--- src/rtl/kairo_opfetch.sv ---
// kairo_opfetch: operand-fetch stage between decode and execute.
// Hides the regfile read latency, bypasses writeback, interlocks debug AR.
module kairo_opfetch #(
    parameter int XLEN  = 32,
    parameter int TASKW = 1,
    parameter int AW    = 5
) (
    input  logic             clk_i,
    input  logic             rst_ni,
    input  logic             id_valid_i,
    output logic             id_ready_o,
    input  logic [TASKW-1:0] id_task_i,
    input  logic [AW-1:0]    id_rs1_i,
    input  logic [AW-1:0]    id_rs2_i,
    input  logic [AW-1:0]    id_rd_i,
    input  logic [XLEN-1:0]  id_pc_i,
    input  logic [XLEN-1:0]  id_insn_i,
    output logic [TASKW-1:0] rtasknum_o,
    output logic [AW-1:0]    rs1addr_o,
    output logic [AW-1:0]    rs2addr_o,
    input  logic [XLEN-1:0]  rs1_i,
    input  logic [XLEN-1:0]  rs2_i,
    input  logic             wb_we_i,
    input  logic [TASKW-1:0] wb_task_i,
    input  logic [AW-1:0]    wb_addr_i,
    input  logic [XLEN-1:0]  wb_data_i,
    input  logic             ar_en_i,
    input  logic             flush_i,
    input  logic [TASKW-1:0] flush_task_i,
    output logic             ex_valid_o,
    input  logic             ex_ready_i,
    output logic [TASKW-1:0] ex_task_o,
    output logic [AW-1:0]    ex_rd_o,
    output logic [XLEN-1:0]  ex_pc_o,
    output logic [XLEN-1:0]  ex_insn_o,
    output logic [XLEN-1:0]  ex_rs1_data_o,
    output logic [XLEN-1:0]  ex_rs2_data_o
);

    logic             s1_valid_q, s1_valid_d;
    logic [TASKW-1:0] s1_task_q, s1_task_d;
    logic [AW-1:0]    s1_rs1_q, s1_rs1_d;
    logic [AW-1:0]    s1_rs2_q, s1_rs2_d;
    logic [AW-1:0]    s1_rd_q, s1_rd_d;
    logic [XLEN-1:0]  s1_pc_q, s1_pc_d;
    logic [XLEN-1:0]  s1_insn_q, s1_insn_d;

    logic             ar_d_q;
    logic             db1_q, db1_d;
    logic             db2_q, db2_d;
    logic [XLEN-1:0]  dbdat_q;

    logic             ex_valid_q, ex_valid_d;
    logic [TASKW-1:0] ex_task_q, ex_task_d;
    logic [AW-1:0]    ex_rd_q, ex_rd_d;
    logic [AW-1:0]    ex_rs1a_q, ex_rs1a_d;
    logic [AW-1:0]    ex_rs2a_q, ex_rs2a_d;
    logic [XLEN-1:0]  ex_pc_q, ex_pc_d;
    logic [XLEN-1:0]  ex_insn_q, ex_insn_d;
    logic [XLEN-1:0]  ex_op1_q, ex_op1_d;
    logic [XLEN-1:0]  ex_op2_q, ex_op2_d;

    logic            wb_ok, s2_load, s1_adv, s1_go;
    logic            s1_kill, ex_kill, id_fire, id_take, ex_stall;
    logic            wb_s1, wb_ex;
    logic [XLEN-1:0] op1, op2;

    function automatic logic [XLEN-1:0] pick(
        input logic [AW-1:0]   src,
        input logic            wb_hit,
        input logic            db_hit,
        input logic [XLEN-1:0] wbd,
        input logic [XLEN-1:0] dbd,
        input logic [XLEN-1:0] rf
    );
        if (src == '0)  return '0;
        if (wb_hit)     return wbd;
        if (db_hit)     return dbd;
        return rf;
    endfunction

    always_comb begin
        wb_ok      = wb_we_i & (wb_addr_i != '0);
        s2_load    = !ex_valid_q | ex_ready_i;
        s1_adv     = s1_valid_q & !ar_d_q & s2_load;
        s1_kill    = flush_i & (s1_task_q == flush_task_i);
        ex_kill    = flush_i & (ex_task_q == flush_task_i);
        s1_go      = s1_adv & !s1_kill;
        id_ready_o = !ar_en_i & (!s1_valid_q | s1_adv);
        id_fire    = id_valid_i & id_ready_o;
        id_take    = id_fire & !(flush_i & (id_task_i == flush_task_i));
        ex_stall   = ex_valid_q & !ex_ready_i;
        // Re-read the held entry whenever decode is not handing over a new one
        rtasknum_o = id_fire ? id_task_i : s1_task_q;
        rs1addr_o  = id_fire ? id_rs1_i : s1_rs1_q;
        rs2addr_o  = id_fire ? id_rs2_i : s1_rs2_q;
        // A write on the read edge is missed by the RAM, so remember it
        db1_d = wb_ok & (wb_task_i == rtasknum_o) & (wb_addr_i == rs1addr_o);
        db2_d = wb_ok & (wb_task_i == rtasknum_o) & (wb_addr_i == rs2addr_o);
        wb_s1 = wb_ok & (wb_task_i == s1_task_q);
        wb_ex = ex_stall & wb_ok & (wb_task_i == ex_task_q);
        op1 = pick(s1_rs1_q, wb_s1 & (wb_addr_i == s1_rs1_q),
                   db1_q, wb_data_i, dbdat_q, rs1_i);
        op2 = pick(s1_rs2_q, wb_s1 & (wb_addr_i == s1_rs2_q),
                   db2_q, wb_data_i, dbdat_q, rs2_i);
    end

    always_comb begin
        s1_valid_d = s1_valid_q;
        s1_task_d  = s1_task_q;
        s1_rs1_d   = s1_rs1_q;
        s1_rs2_d   = s1_rs2_q;
        s1_rd_d    = s1_rd_q;
        s1_pc_d    = s1_pc_q;
        s1_insn_d  = s1_insn_q;
        ex_valid_d = ex_valid_q;
        ex_task_d  = ex_task_q;
        ex_rd_d    = ex_rd_q;
        ex_rs1a_d  = ex_rs1a_q;
        ex_rs2a_d  = ex_rs2a_q;
        ex_pc_d    = ex_pc_q;
        ex_insn_d  = ex_insn_q;
        ex_op1_d   = ex_op1_q;
        ex_op2_d   = ex_op2_q;

        if (id_take) begin
            s1_valid_d = 1'b1;
            s1_task_d  = id_task_i;
            s1_rs1_d   = id_rs1_i;
            s1_rs2_d   = id_rs2_i;
            s1_rd_d    = id_rd_i;
            s1_pc_d    = id_pc_i;
            s1_insn_d  = id_insn_i;
        end else if (s1_go | s1_kill) begin
            s1_valid_d = 1'b0;
        end

        if (s1_go) begin
            ex_valid_d = 1'b1;
            ex_task_d  = s1_task_q;
            ex_rd_d    = s1_rd_q;
            ex_rs1a_d  = s1_rs1_q;
            ex_rs2a_d  = s1_rs2_q;
            ex_pc_d    = s1_pc_q;
            ex_insn_d  = s1_insn_q;
            ex_op1_d   = op1;
            ex_op2_d   = op2;
        end else begin
            if (ex_ready_i | ex_kill) ex_valid_d = 1'b0;
            if (wb_ex && wb_addr_i == ex_rs1a_q) ex_op1_d = wb_data_i;
            if (wb_ex && wb_addr_i == ex_rs2a_q) ex_op2_d = wb_data_i;
        end
    end

    always_ff @(posedge clk_i or negedge rst_ni) begin
        if (!rst_ni) begin
            s1_valid_q <= 1'b0;
            s1_task_q  <= '0;
            s1_rs1_q   <= '0;
            s1_rs2_q   <= '0;
            s1_rd_q    <= '0;
            s1_pc_q    <= '0;
            s1_insn_q  <= '0;
            ar_d_q     <= 1'b1;
            db1_q      <= 1'b0;
            db2_q      <= 1'b0;
            dbdat_q    <= '0;
            ex_valid_q <= 1'b0;
            ex_task_q  <= '0;
            ex_rd_q    <= '0;
            ex_rs1a_q  <= '0;
            ex_rs2a_q  <= '0;
            ex_pc_q    <= '0;
            ex_insn_q  <= '0;
            ex_op1_q   <= '0;
            ex_op2_q   <= '0;
        end else begin
            s1_valid_q <= s1_valid_d;
            s1_task_q  <= s1_task_d;
            s1_rs1_q   <= s1_rs1_d;
            s1_rs2_q   <= s1_rs2_d;
            s1_rd_q    <= s1_rd_d;
            s1_pc_q    <= s1_pc_d;
            s1_insn_q  <= s1_insn_d;
            ar_d_q     <= ar_en_i;
            db1_q      <= db1_d;
            db2_q      <= db2_d;
            dbdat_q    <= wb_data_i;
            ex_valid_q <= ex_valid_d;
            ex_task_q  <= ex_task_d;
            ex_rd_q    <= ex_rd_d;
            ex_rs1a_q  <= ex_rs1a_d;
            ex_rs2a_q  <= ex_rs2a_d;
            ex_pc_q    <= ex_pc_d;
            ex_insn_q  <= ex_insn_d;
            ex_op1_q   <= ex_op1_d;
            ex_op2_q   <= ex_op2_d;
        end
    end

    assign ex_valid_o    = ex_valid_q;
    assign ex_task_o     = ex_task_q;
    assign ex_rd_o       = ex_rd_q;
    assign ex_pc_o       = ex_pc_q;
    assign ex_insn_o     = ex_insn_q;
    assign ex_rs1_data_o = ex_op1_q;
    assign ex_rs2_data_o = ex_op2_q;

endmodule

--- config.mk ---
export PLATFORM = asap7
export DESIGN_NAME = kairo_opfetch
export DESIGN_NICKNAME = d
export VERILOG_FILES = /design/src/rtl/kairo_opfetch.sv
export SDC_FILE = /design/constraint.sdc
export NUM_CORES = 1
export LEC_CHECK = 0
export ABC_AREA = 1
export BUFFER_PORTS_ARGS = -buffer_cell BUFx2_ASAP7_75t_R
export CELL_PAD_IN_SITES_DETAIL_PLACEMENT = 1
export CELL_PAD_IN_SITES_GLOBAL_PLACEMENT = 2
export CORE_MARGIN = 1.2
export CORE_UTILIZATION = 34
export CORNER = BC
export DETAILED_ROUTE_END_ITERATION = 6
export GPL_TIMING_DRIVEN = 0
export PLACE_DENSITY_LB_ADDON = 0.1
export SYNTH_ARGS = -nofsm -noshare
export SYNTH_HDL_FRONTEND = slang
export SYNTH_SLANG_ARGS = --single-unit
--- constraint.sdc ---
# times in ps, capacitances in fF
create_clock -name clk_i -period 218 [get_ports clk_i]
set_input_delay 43.6 -clock clk_i [delete_from_list [all_inputs] [get_ports clk_i]]
set_output_delay 43.6 -clock clk_i [all_outputs]
set_load 0.5 [all_outputs]
# ---- After elaboration in Yosys (flattened, before gate mapping)
# Cells that the tools add are included.
dict set report word_totals {
  ram_bits 0
  elab_cells 106
  input_bits 190
  reg_bits 261
  romBits 0
  mem_count 0
  latch_bits 0
}
dict set report op_classes {
  multipliers 0
  shift 0
  n_lt_le_gt_ge 0
  n_reduce_logical 16
  add_sub_neg 0
  div 0
  mux 35
  bitwise 23
  n_eq_ne 12
}
# op n
set op_table {}
lappend op_table {{2-to-1 mux 32 bit} 16}
lappend op_table {{== test 5 bit} 6}
lappend op_table {{AND 1 bit} 19}
lappend op_table {{2-to-1 mux 1 bit} 17}
lappend op_table {{zero test 5 bit} 2}
lappend op_table {{2-to-1 mux 5 bit} 2}
lappend op_table {{nonzero test 2 bit} 4}
lappend op_table {{zero test 1 bit} 7}
lappend op_table {{== test 1 bit} 6}
lappend op_table {{nonzero test 5 bit} 1}
lappend op_table {{OR 1 bit} 4}
lappend op_table {{logical AND 1 bit} 2}

# ---- Depth between registers and ports, before layout
# Gate-level depths: netlist of the first run.
dict set report logic_depth {
  ltp_word 12
  depth_mapped 11
  ltp_nobuf 10
}

# ---- Worst setup path after synthesis of the first run
# No wires, ideal clock.
dict set report synth_timing {
  path_type {register -> register}
  start {register s1_task_q}
  end {register ex_op2_q[14], in the netlist ex_rs2_data_o[14]}
  synth_period_minus_slack_ps 216.3
  slack_ps 1.7
  t_arrival_ps 201.2
  path_stages_with_launch 11
  n_path_buf 3
  setup_ps 15.0
  t_required_ps 203.0
  path_cell_list {DFFASRHQNx1 AO21x1 AO21x2 AND2x4 BUFx6f AO21x2 BUFx6f INVx5 BUFx6f NAND2x1 OAI21x1}
}
dict set report synth_between {
  elab_chain_len 9
  word_cells_on_any_way 16
  cone_classes {2 x eq/ne; 8 x mux; 4 x bitwise; 2 x reduce/logical}
}
# element line
set synth_lines {}
lappend synth_lines {{start: declaration} 41} ;# logic [TASKW-1:0] s1_task_q, s1_task_d;
lappend synth_lines {{start signal: assignment} 179} ;# s1_task_q <= s1_task_d;
lappend synth_lines {{== test 1 bit} 100} ;# wb_s1 = wb_ok & (wb_task_i == s1_task_q);
lappend synth_lines {{AND 1 bit} 100}
lappend synth_lines {{AND 1 bit} 104} ;# op2 = pick(s1_rs2_q, wb_s1 & (wb_addr_i == s1_rs2_q),
lappend synth_lines {{2-to-1 mux 32 bit} 77} ;# if (wb_hit) return wbd;
lappend synth_lines {{2-to-1 mux 32 bit} 78} ;# if (db_hit) return dbd;
lappend synth_lines {{2-to-1 mux 32 bit} 79} ;# return rf;
lappend synth_lines {{2-to-1 mux 32 bit} 78}
lappend synth_lines {{2-to-1 mux 32 bit} 77}
lappend synth_lines {{2-to-1 mux 32 bit} 138} ;# if (s1_go) begin
lappend synth_lines {{end signal: assignment} 197} ;# ex_op2_q <= ex_op2_d;
lappend synth_lines {{end: declaration} 61} ;# logic [XLEN-1:0] ex_op2_q, ex_op2_d;
# Several ways; a longest one is shown, not always the timed one. The select of a mux whose other input is x is not followed.
# A chain may end at the register's enable or synchronous reset.

# ---- Worst setup path after layout of the first run
dict set report layout_timing {
  start {register ex_valid_q, in the netlist ex_valid_o}
  end {output port rs2addr_o[2]}
}
dict set report layout_between {
  elab_chain_len 7
}
# element line
set layout_lines {}
lappend layout_lines {{start: declaration} 53} ;# logic ex_valid_q, ex_valid_d;
lappend layout_lines {{start signal: assignment} 189} ;# ex_valid_q <= ex_valid_d;
lappend layout_lines {{zero test 1 bit} 84} ;# s2_load = !ex_valid_q | ex_ready_i;
lappend layout_lines {{OR 1 bit} 84}
lappend layout_lines {{AND 1 bit} 85} ;# s1_adv = s1_valid_q & !ar_d_q & s2_load;
lappend layout_lines {{OR 1 bit} 89} ;# id_ready_o = !ar_en_i & (!s1_valid_q | s1_adv);
lappend layout_lines {{AND 1 bit} 89}
lappend layout_lines {{AND 1 bit} 90} ;# id_fire = id_valid_i & id_ready_o;
lappend layout_lines {{2-to-1 mux 5 bit} 96} ;# rs2addr_o = id_fire ? id_rs2_i : s1_rs2_q;
lappend layout_lines {{end: declaration} 20} ;# output logic [AW-1:0] rs2addr_o,
# Every way passes these cells.

==> impl_metrics.ini, run 1 <==
[grt]
grt_pass1_vias = 16300
grt_max_degree = 89
grt_overflow = 0
grt_usage_pct = 10.0
grt_pass1_wl_um = 9650

[floorplanning]
start_util_pct = 34.3
core_um2 = 633
die_h_um = 27.7
io_pins = 337
rows = 93
dieArea_um2 = 766
die_w_um = 27.7

[finish]
final_nets = 2561
finalInstanceArea_um2 = 306
syn_to_final_growth_pct = 40.8
final_cell_mix = BUFx2, DFFASRHQNx1, TIEHIx1
antenna_cells = 0
drive_above_1_share_pct = 45.5
layout_commonest_cell = BUFx2

[placed_design]
place_congestion = 0.572
dp_hpwl_um = 4560
portBuffers = 331
place_area_um2 = 260

[synthesis]
ys_ff_latch = 261
yosys.area.top_type = DFFASRHQNx1
syn_area_per_cell_um2 = 0.146
syn_area_um2 = 217
ys_seq_area_share_pct = 45.6
synthCells = 1483
synth_cell_type_count = 37
synth_top_area_share_pct = 45.6
ys_top_cells_by_area = DFFASRHQNx1, NAND2x1, OAI21x1
yosys_warnings = 1

[cts]
cts_made_buffers = 16
cts_root_buf = BUFx8
cts_tree = done
cts_buffer_depth = 3
clock_latency_ps = 72
clock-sinks = 261
htreeDepth = 1
clkSlewWorstSetupHoldPaths_ps = 20

[worst_setup_path]
critPathSlowestCell = DFFASRHQNx1
crit_buf_inv = 4
worst_ep_arrival_time_ps = 231
critPathMaxFanout = 5
cp-start-kind = flop
cpPeakStageDelay_ps = 48
end_kind = primary output
crit_required_ps = 174
crit_chain = BUFx3 > INVx3 > NAND2x2 > AOI21x1 > NOR2x2 > BUFx6f > AOI21x1 > NOR2x1 > BUFx3
critical_path.top_delay_family = buffers and inverters
critPathKind = reg -> out

[drt]
via_per_inst = 6.43
wl_per_cell_um = 2.50
ant_nets = 0
drc = 0
routed_wl_um = 6540
firstDrtPassIters = 4
drt_iter0_drc = 254
vias = 16800

[sta]
hold_viol_final = 0
fmax_mhz = 3640
hold_slack_ps = 0.628
finalSetupViolations = 227
fin_crit_ps = 275
tightest_slew_ps = 231
timing.final.crit_share_pct = 126
fin_tns_setup_ps = -4297
slew_violations = 0
rsz0062_at_grt = yes
maxSlewHeadroom_pct = 27.7
final.setup_skew_ps = 11.9
finalWorstSetupSlack_ps = -56.9

[power]
peakVddDrop_mv = 8.70
p_int_mw = 4.57
p_seq_share_pct = 38.6
p_per_area_nw_per_um2 = 22500
power_frac_comb_pct = 40.4
p_sw_mw = 2.32
p_leak_nw = 187
clkPwrFrac_pct = 20.9
switching_share_pct = 33.7

[status]
status = finished, violations left
violations = setup timing

[min_path]
min_path_type = in -> reg

[flow_run]
max_cap_viol_count = 0
-- routing by layer --
layer	track usage, %	share of wire [%]	vias to the layer above	routed length [um]
M7	0	0	-	0
M6	0	0	0	0
M5	2.58	4.4	0	287
M4	2.70	7.5	233	489
M3	20.5	48	819	3140
M2	23.3	40	9560	2620
M1	-	-	6202	-
-- timing repair --
item / 4_1_cts / 5_1_grt
hold buffers: 181 / 6
pin swaps: 58 / 60
endpoints found under the hold margin: 221 / 6
setup buffers: 48 / 15
cloned: 24 / 12
endpoints found under the setup margin: 230 / 236
gates resized for setup: 262 / 107
-- worst min-delay path, cell delays in order --
cell and delay, ps:
BUFx2 10, BUFx2 12, OA21x2 16
-- stage by stage --
stage               setup slack (ps)  utilization, %  std cells  power, mW
global route                   -68.2            48.3       2614       7.15
detailed placement             -44.9            41.1       2309       5.12
floorplan                       1.73               -       1743       4.26
global placement                -322            41.0       2307       5.12
finish                         -56.9            48.3       2614       6.89
CTS                            -59.9            46.9       2586       6.85
-- Yosys cell counts (all sizes together) --
master	number
AND2	37
AND3	2
AND4	6
AND5	2
AO21	98
AO32	1
AOI21	82
BUF	96
DFFASRHQN	261
INV	169
NAND2	280
NAND3	3
NOR2	133
OA21	135
OAI21	154
OR4	1
TIEHI	1
XNOR2	9
XOR2	13
-- sequential cells by signal, summed over array words and instances, names as in the netlist --
register       cells
dbdat_q           32
ex_insn_o         32
ex_pc_o           32
ex_rs1_data_o     32
ex_rs2_data_o     32
s1_insn_q         32
s1_pc_q           32
ex_rd_o            5
ex_rs1a_q          5
ex_rs2a_q          5
s1_rd_q            5
s1_rs1_q           5
s1_rs2_q           5
ar_d_q             1
db1_q              1
db2_q              1
ex_task_o          1
ex_valid_o         1
s1_task_q          1
s1_valid_q         1
-- cell families (layout without fill, tap and decap cells) --
| logic type | after synthesis | after routing | share of synthesized area (%) |
|---|---|---|---|
| and+or+nand+nor | 464 | 464 | 20.9 |
| other | 1 | 261 | 0.0201 |
| xor gates and xnor gates | 22 | 22 | 1.63 |
| DFF | 261 | 261 | 45.6 |
| buffers and inverters | 265 | 903 | 8.87 |
| AOI/OAI and AO/OA | 470 | 470 | 23.0 |
-- final timing paths --
check	start	to	slack, ps	depth (start not counted)
worst max-delay path	ex_valid_o	rs2addr_o[2]	-57	9
max in group asynchronous	rst_ni	ar_d_q	25	4
worst max register to register	ex_valid_o	ex_rs2_data_o[25]	-33	13
min in group asynchronous	rst_ni	s1_insn_q[23]	6	3
worst min-delay path	id_insn_i[29]	s1_insn_q[29]	0.6	3
worst min register to register	ex_pc_o[19]	ex_pc_o[19]	46	2
-- power by group through the flow --
stage | registers [mW] | clock network (mW) | logic [mW]
after floorplan | 2.65 | 0 | 1.61
after global placement | 2.71 | 0 | 2.41
after detailed placement | 2.68 | 0 | 2.43
after CTS | 2.65 | 1.46 | 2.74
after global routing | 2.69 | 1.51 | 2.95
final | 2.66 | 1.44 | 2.79
-- cell type report --
class / count / area [um^2]
plain buffers: 91 / 16.9
multi-input cells: 956 / 103
well taps: 233 / 6.79
clock inverters: 8 / 0.671
flip-flops and latches: 261 / 98.9
inverters: 169 / 7.76
tie cells: 261 / 11.4
repair buffers: 615 / 54.4
clock buffers: 20 / 5.55
fillers: 4266 / 327
(Power assumes the default switching activity.)
==> run 2: changes to the inputs <==
--- a/config.mk
+++ b/config.mk
@@ -10,10 +10,11 @@
 export CELL_PAD_IN_SITES_DETAIL_PLACEMENT = 1
 export CELL_PAD_IN_SITES_GLOBAL_PLACEMENT = 2
 export CORE_MARGIN = 1.2
-export CORE_UTILIZATION = 34
+export CORE_UTILIZATION = 40
 export CORNER = BC
 export DETAILED_ROUTE_END_ITERATION = 6
 export GPL_TIMING_DRIVEN = 0
+export HOLD_SLACK_MARGIN = 3.0
 export PLACE_DENSITY_LB_ADDON = 0.1
 export SYNTH_ARGS = -nofsm -noshare
 export SYNTH_HDL_FRONTEND = slang
==> constraint.sdc (replaced) <==
# times in ps, capacitances in fF
create_clock -name clk_i -period 320 [get_ports clk_i]
set_input_delay 64 -clock clk_i [delete_from_list [all_inputs] [get_ports clk_i]]
set_output_delay 64 -clock clk_i [all_outputs]
set_load 0.5 [all_outputs]
==> run 2 against run 1 <==
The flow now finishes without violations. Hold slack better by 4.9 ps. Critical path depth fell by 2. Design area is 12% lower. Clock-buffer cell count did not move. Core utilization up 2.0 points. Largest cell class is now registers. Highest routed layer unchanged.
==> impl_metrics.ini, run 2 (synthesis gave the netlist of run 1 again) <==
[floorplanning]
start_util_pct = 40.7
rows = 85
io_pins = 337
dieArea_um2 = 660
die_h_um = 25.7
die_w_um = 25.7
core_um2 = 533

[power]
p_seq_share_pct = 40.9
switching_share_pct = 33.3
peakVddDrop_mv = 5.09
p_per_area_nw_per_um2 = 16500
power_frac_comb_pct = 37.3
power_mw = 4.41
clkPwrFrac_pct = 21.8
p_leak_nw = 139
p_int_mw = 2.94
p_sw_mw = 1.47

[sta]
rsz0062_at_grt = no
maxSlewHeadroom_pct = 17.5
finalSetupViolations = 0
timing.final.crit_share_pct = 95.9
fin_crit_ps = 307
final.setup_skew_ps = 7.03
fmax_mhz = 3260
slew_violations = 0
tightest_slew_ps = 264
hold_viol_final = 0

[worst_setup_path]
crit_chain = NOR2x1 > OAI21x1 > NAND3x2 > BUFx4f > NOR2x1 > NOR2x1 > BUFx2
worst_ep_arrival_time_ps = 243
r2r_start = ex_valid_o
critPathSlowestCell = DFFASRHQNx1
cp-start-kind = flop
crit_required_ps = 256
critPathMaxFanout = 10
end_kind = primary output
crit_top_cell = NOR2x1
cpPeakStageDelay_ps = 50
critPathKind = reg -> out
cp-startpoint = ex_valid_o

[finish]
final_nets = 2322
antenna_cells = 0
final_cell_mix = BUFx2, DFFASRHQNx1, TIEHIx1
layout_commonest_cell = BUFx2
drive_above_1_share_pct = 35.9
multi_input_area_um2 = 98.9
final_core_util_pct = 50.3
seqCellArea_um2 = 98.9
nFillCells = 3696
syn_to_final_growth_pct = 23.4

[placed_design]
dp_hpwl_um = 4420
portBuffers = 331
place_congestion = 0.564

[grt]
grt_pass1_wl_um = 8750
grt_max_degree = 89
grt_usage_pct = 10.4
grt_pass1_vias = 15000
grt_overflow = 0

[cts]
clock-sinks = 261
cts_root_buf = BUFx8
clock_latency_ps = 66
cts_made_buffers = 16
htreeDepth = 1
cts_buffer_depth = 3
cts_tree = done
clkSlewWorstSetupHoldPaths_ps = 13

[drt]
ant_nets = 0
firstDrtPassIters = 3
drt_iter0_drc = 222
via_per_inst = 6.67
routed_wl_um = 5760
wl_per_cell_um = 2.49
drc = 0
vias = 15400

[min_path]
min_path_type = in -> async

[flow_run]
max_cap_viol_count = 0

[status]
status = completed
==> run 2: changes by cell type in the layout (fill, tap and decap cells not counted), sizes merged <==
cell and change:
INV -2, BUF -239, CKINVDC +1
==> run 2: layout make-up <==
| class | instances | share of cell area (%) |
|---|---|---|
| clock buffer | 20 | 2.05 |
| tap | 170 | 1.85 |
| multi-input combinational | 956 | 36.9 |
| inverter | 169 | 2.82 |
| sequential | 261 | 36.9 |
| clock inverter | 7 | 0.321 |
| buffer | 95 | 4.39 |
| timing repair buffer | 372 | 10.5 |
| tie | 261 | 4.26 |
==> run 2: path summary, 6_finish.rpt <==
| kind | end | slack (ps) | cells after the start |
|---|---|---|---|
| setup reg to reg | s1_pc_q[4] | 59 | 10 |
| hold / removal | ex_rs1_data_o[6] | 5 | 2 |
| setup / recovery | rtasknum_o | 13 | 7 |
| hold reg to reg | ex_insn_o[6] | 48 | 2 |
| max in group asynchronous | ex_insn_o[18] | 107 | 5 |
| min in group clk_i | dbdat_q[6] | 10 | 2 |
==> run 2: power by group through the flow <==
stage / sequential (mW) / clock (mW) / combinational [mW]
6_report: 1.80 / 0.961 / 1.65
5_1_grt: 1.82 / 1.01 / 1.74
4_1_cts: 1.80 / 0.972 / 1.67
3_5_place_dp: 1.83 / 0 / 1.65
3_3_place_gp: 1.84 / 0 / 1.64
2_1_floorplan: 1.81 / 0 / 1.10
==> run 2: layer usage <==
layer | wire length, um | global-route usage, % | vias up | part of all wire [%]
M5 | 278 | 2.96 | 0 | 4.8
M3 | 2790 | 21.4 | 771 | 48
M2 | 2260 | 23.7 | 8678 | 39
M1 | - | - | 5723 | -
M7 | 0 | 0 | - | 0
M6 | 0 | 0 | 0 | 0
M4 | 431 | 2.70 | 234 | 7.5
==> run 2: through the flow <==
| step | TNS (ps) | hold WS [ps] | setup slack (ps) | cell area (um^2) | std cells |
|---|---|---|---|---|---|
| 5_1_grt | 0 | 5.07 | 1.34 | 268 | 2311 |
| 2_1_floorplan | 0 | 38.2 | 83.4 | 228 | 1743 |
| 6_report | 0 | 5.49 | 13.1 | 268 | 2311 |
| 4_1_cts | 0 | 6.38 | 4.77 | 268 | 2309 |
| 3_3_place_gp | -22978 | 47.7 | -213 | 258 | 2244 |
| 3_5_place_dp | 0 | 47.7 | 33.7 | 259 | 2247 |
==> run 2: repair_timing <==
| action | CTS | global route |
|---|---|---|
| hold buffers | 34 | 0 |
| pin swaps | 1 | 3 |
| setup endpoints to repair | 7 | 3 |
| gates resized for setup | 4 | 1 |
| setup buffers | 2 | 2 |
| hold endpoints to repair | 45 | 0 |
==> run 2: worst max-delay path, delay by kind of cell, from the launching register on <==
family | cells | cell delay (ps)
and+or+nand+nor | 4 | 61
DFF | 1 | 50
buffers and inverters | 2 | 40
AOI/OAI and AO/OA | 1 | 23
==> run 3: changes to the inputs <==
--- a/config.mk
+++ b/config.mk
@@ -14,7 +14,7 @@
 export CORNER = BC
 export DETAILED_ROUTE_END_ITERATION = 6
 export GPL_TIMING_DRIVEN = 0
-export HOLD_SLACK_MARGIN = 3.0
+export HOLD_SLACK_MARGIN = 12.0
 export PLACE_DENSITY_LB_ADDON = 0.1
 export SYNTH_ARGS = -nofsm -noshare
 export SYNTH_HDL_FRONTEND = slang
==> run 3 against run 2 <==
Final cell count up 4.3%. Critical path depth unchanged. Die area unchanged. Via count up 3.5%. Critical path type unchanged. Largest cell class unchanged.
==> impl_metrics.ini, run 3 (synthesis gave the netlist of run 1 again) <==
[sta]
maxSlewHeadroom_pct = 15.0
tightest_slew_ps = 272
slew_violations = 0
hold_viol_final = 0
rsz0062_at_grt = no
final.setup_skew_ps = 7.36
fmax_mhz = 3250
timing.final.crit_share_pct = 96.2
finalSetupViolations = 0
fin_crit_ps = 308

[floorplanning]
rows = 85
dieArea_um2 = 660
die_h_um = 25.7
start_util_pct = 40.7
core_um2 = 533
io_pins = 337
die_w_um = 25.7

[cts]
clock-sinks = 261
clock_latency_ps = 66
htreeDepth = 1
cts_root_buf = BUFx8
cts_tree = done
cts_made_buffers = 16
cts_buffer_depth = 3
clkSlewWorstSetupHoldPaths_ps = 13

[power]
power_frac_comb_pct = 37.7
p_per_area_nw_per_um2 = 16100
p_seq_share_pct = 40.6
clkPwrFrac_pct = 21.7
peakVddDrop_mv = 5.08
p_int_mw = 2.96
p_sw_mw = 1.48
p_leak_nw = 143
switching_share_pct = 33.3

[placed_design]
place_congestion = 0.564
place_area_um2 = 259
dp_hpwl_um = 4420
portBuffers = 331

[finish]
finalInstanceArea_um2 = 275
final_core_util_pct = 51.6
final_nets = 2421
multi_input_area_um2 = 98.9
layout_commonest_cell = BUFx2
drive_above_1_share_pct = 38.7
nFillCells = 3765
final_cell_mix = BUFx2, DFFASRHQNx1, TIEHIx1
seqCellArea_um2 = 98.9
syn_to_final_growth_pct = 26.7
antenna_cells = 0

[grt]
busiest_layer = M2
grt_pass1_wl_um = 8950
grt_pass1_vias = 15500
m2_usage_pct = 24.1
grtUsagem4_pct = 2.69
grt_usage_pct = 10.6
grt_max_degree = 89
grt_overflow = 0
use_m3_pct = 22.1

[drt]
m2_length_um = 2280
firstDrtPassIters = 3
routed_wl_um = 5870
dr_wl_m4_um = 442
drt_iter0_drc = 277
ant_nets = 0
vias = 15900
wl_m3_um = 2890
via_per_inst = 6.62
drc = 0
wl_per_cell_um = 2.44

[worst_setup_path]
end_kind = primary output
critPathSlowestCell = DFFASRHQNx1
critical_path.top_delay_family = simple AND/OR/NAND/NOR gates
crit_required_ps = 256
critPathMaxFanout = 10
critPathKind = reg -> out
cp-startpoint = ex_valid_o
path_depth = 7
worst_ep_arrival_time_ps = 244
reg2reg_to = s1_pc_q[8]
endpoint = rs2addr_o[1]
cp-start-kind = flop
crit_buf_inv = 2
r2r_setup_slack_ps = 59
reg2reg_depth = 10
crit_chain = NOR2x1 > OAI21x1 > NAND3x2 > BUFx4f > NOR2x1 > NOR2x1 > BUFx2
cpPeakStageDelay_ps = 51
r2r_start = ex_valid_o
crit_top_cell = NOR2x1

[flow_run]
max_cap_viol_count = 0

[min_path]
min_path_type = in -> reg

[status]
status = completed
## run 3: power groups by stage
stage	combinational, mW	sequential, mW	clock [mW]
6_report	1.67	1.80	0.963
5_1_grt	1.77	1.82	1.01
3_3_place_gp	1.64	1.84	0
2_1_floorplan	1.10	1.81	0
3_5_place_dp	1.65	1.83	0
4_1_cts	1.70	1.80	0.972
## run 3: final cells by class
type	instances	share of cell area (%)
flip-flops and latches	261	36.0
multi-input cells	956	35.9
repair buffers	471	12.8
plain buffers	95	4.27
tie cells	261	4.15
inverters	169	2.75
clock buffers	20	2.00
well taps	170	1.80
clock inverters	7	0.313
## run 3: worst min path at each step
stage               depth (start not counted)     startpoint            end
detailed placement                          2     ex_pc_o[3]     ex_pc_o[3]
floorplan                                   0         rst_ni         ar_d_q
global placement                            2  ex_insn_o[25]  ex_insn_o[25]
CTS                                         2  wb_data_i[21]    dbdat_q[21]
finish                                      2   wb_data_i[0]     dbdat_q[0]
global route                                2  wb_data_i[28]    dbdat_q[28]
## run 3: timing repair
item,CTS,global route
resized for setup,4,1
hold buffers,131,2
pin swaps,1,3
hold endpoints to repair,151,2
setup buffers,2,2
setup endpoints to repair,7,3
## run 3: layer usage
metal	up-vias	part of all wire [%]
M7	-	0
M6	0	0
M5	0	4.5
M4	234	7.5
M3	815	49
M2	8974	39
M1	5921	-
## run 3: per-stage QoR
stage	hold slack [ps]	setup WS (ps)	cells	TNS [ps]	total power, mW
floorplan	38.2	83.4	1743	0	2.90
global placement	47.7	-213	2244	-22978	3.48
detailed placement	47.7	33.7	2247	0	3.48
CTS	13.2	4.77	2406	0	4.47
global route	12.2	1.38	2410	0	4.60
finish	15.4	12.1	2410	0	4.44
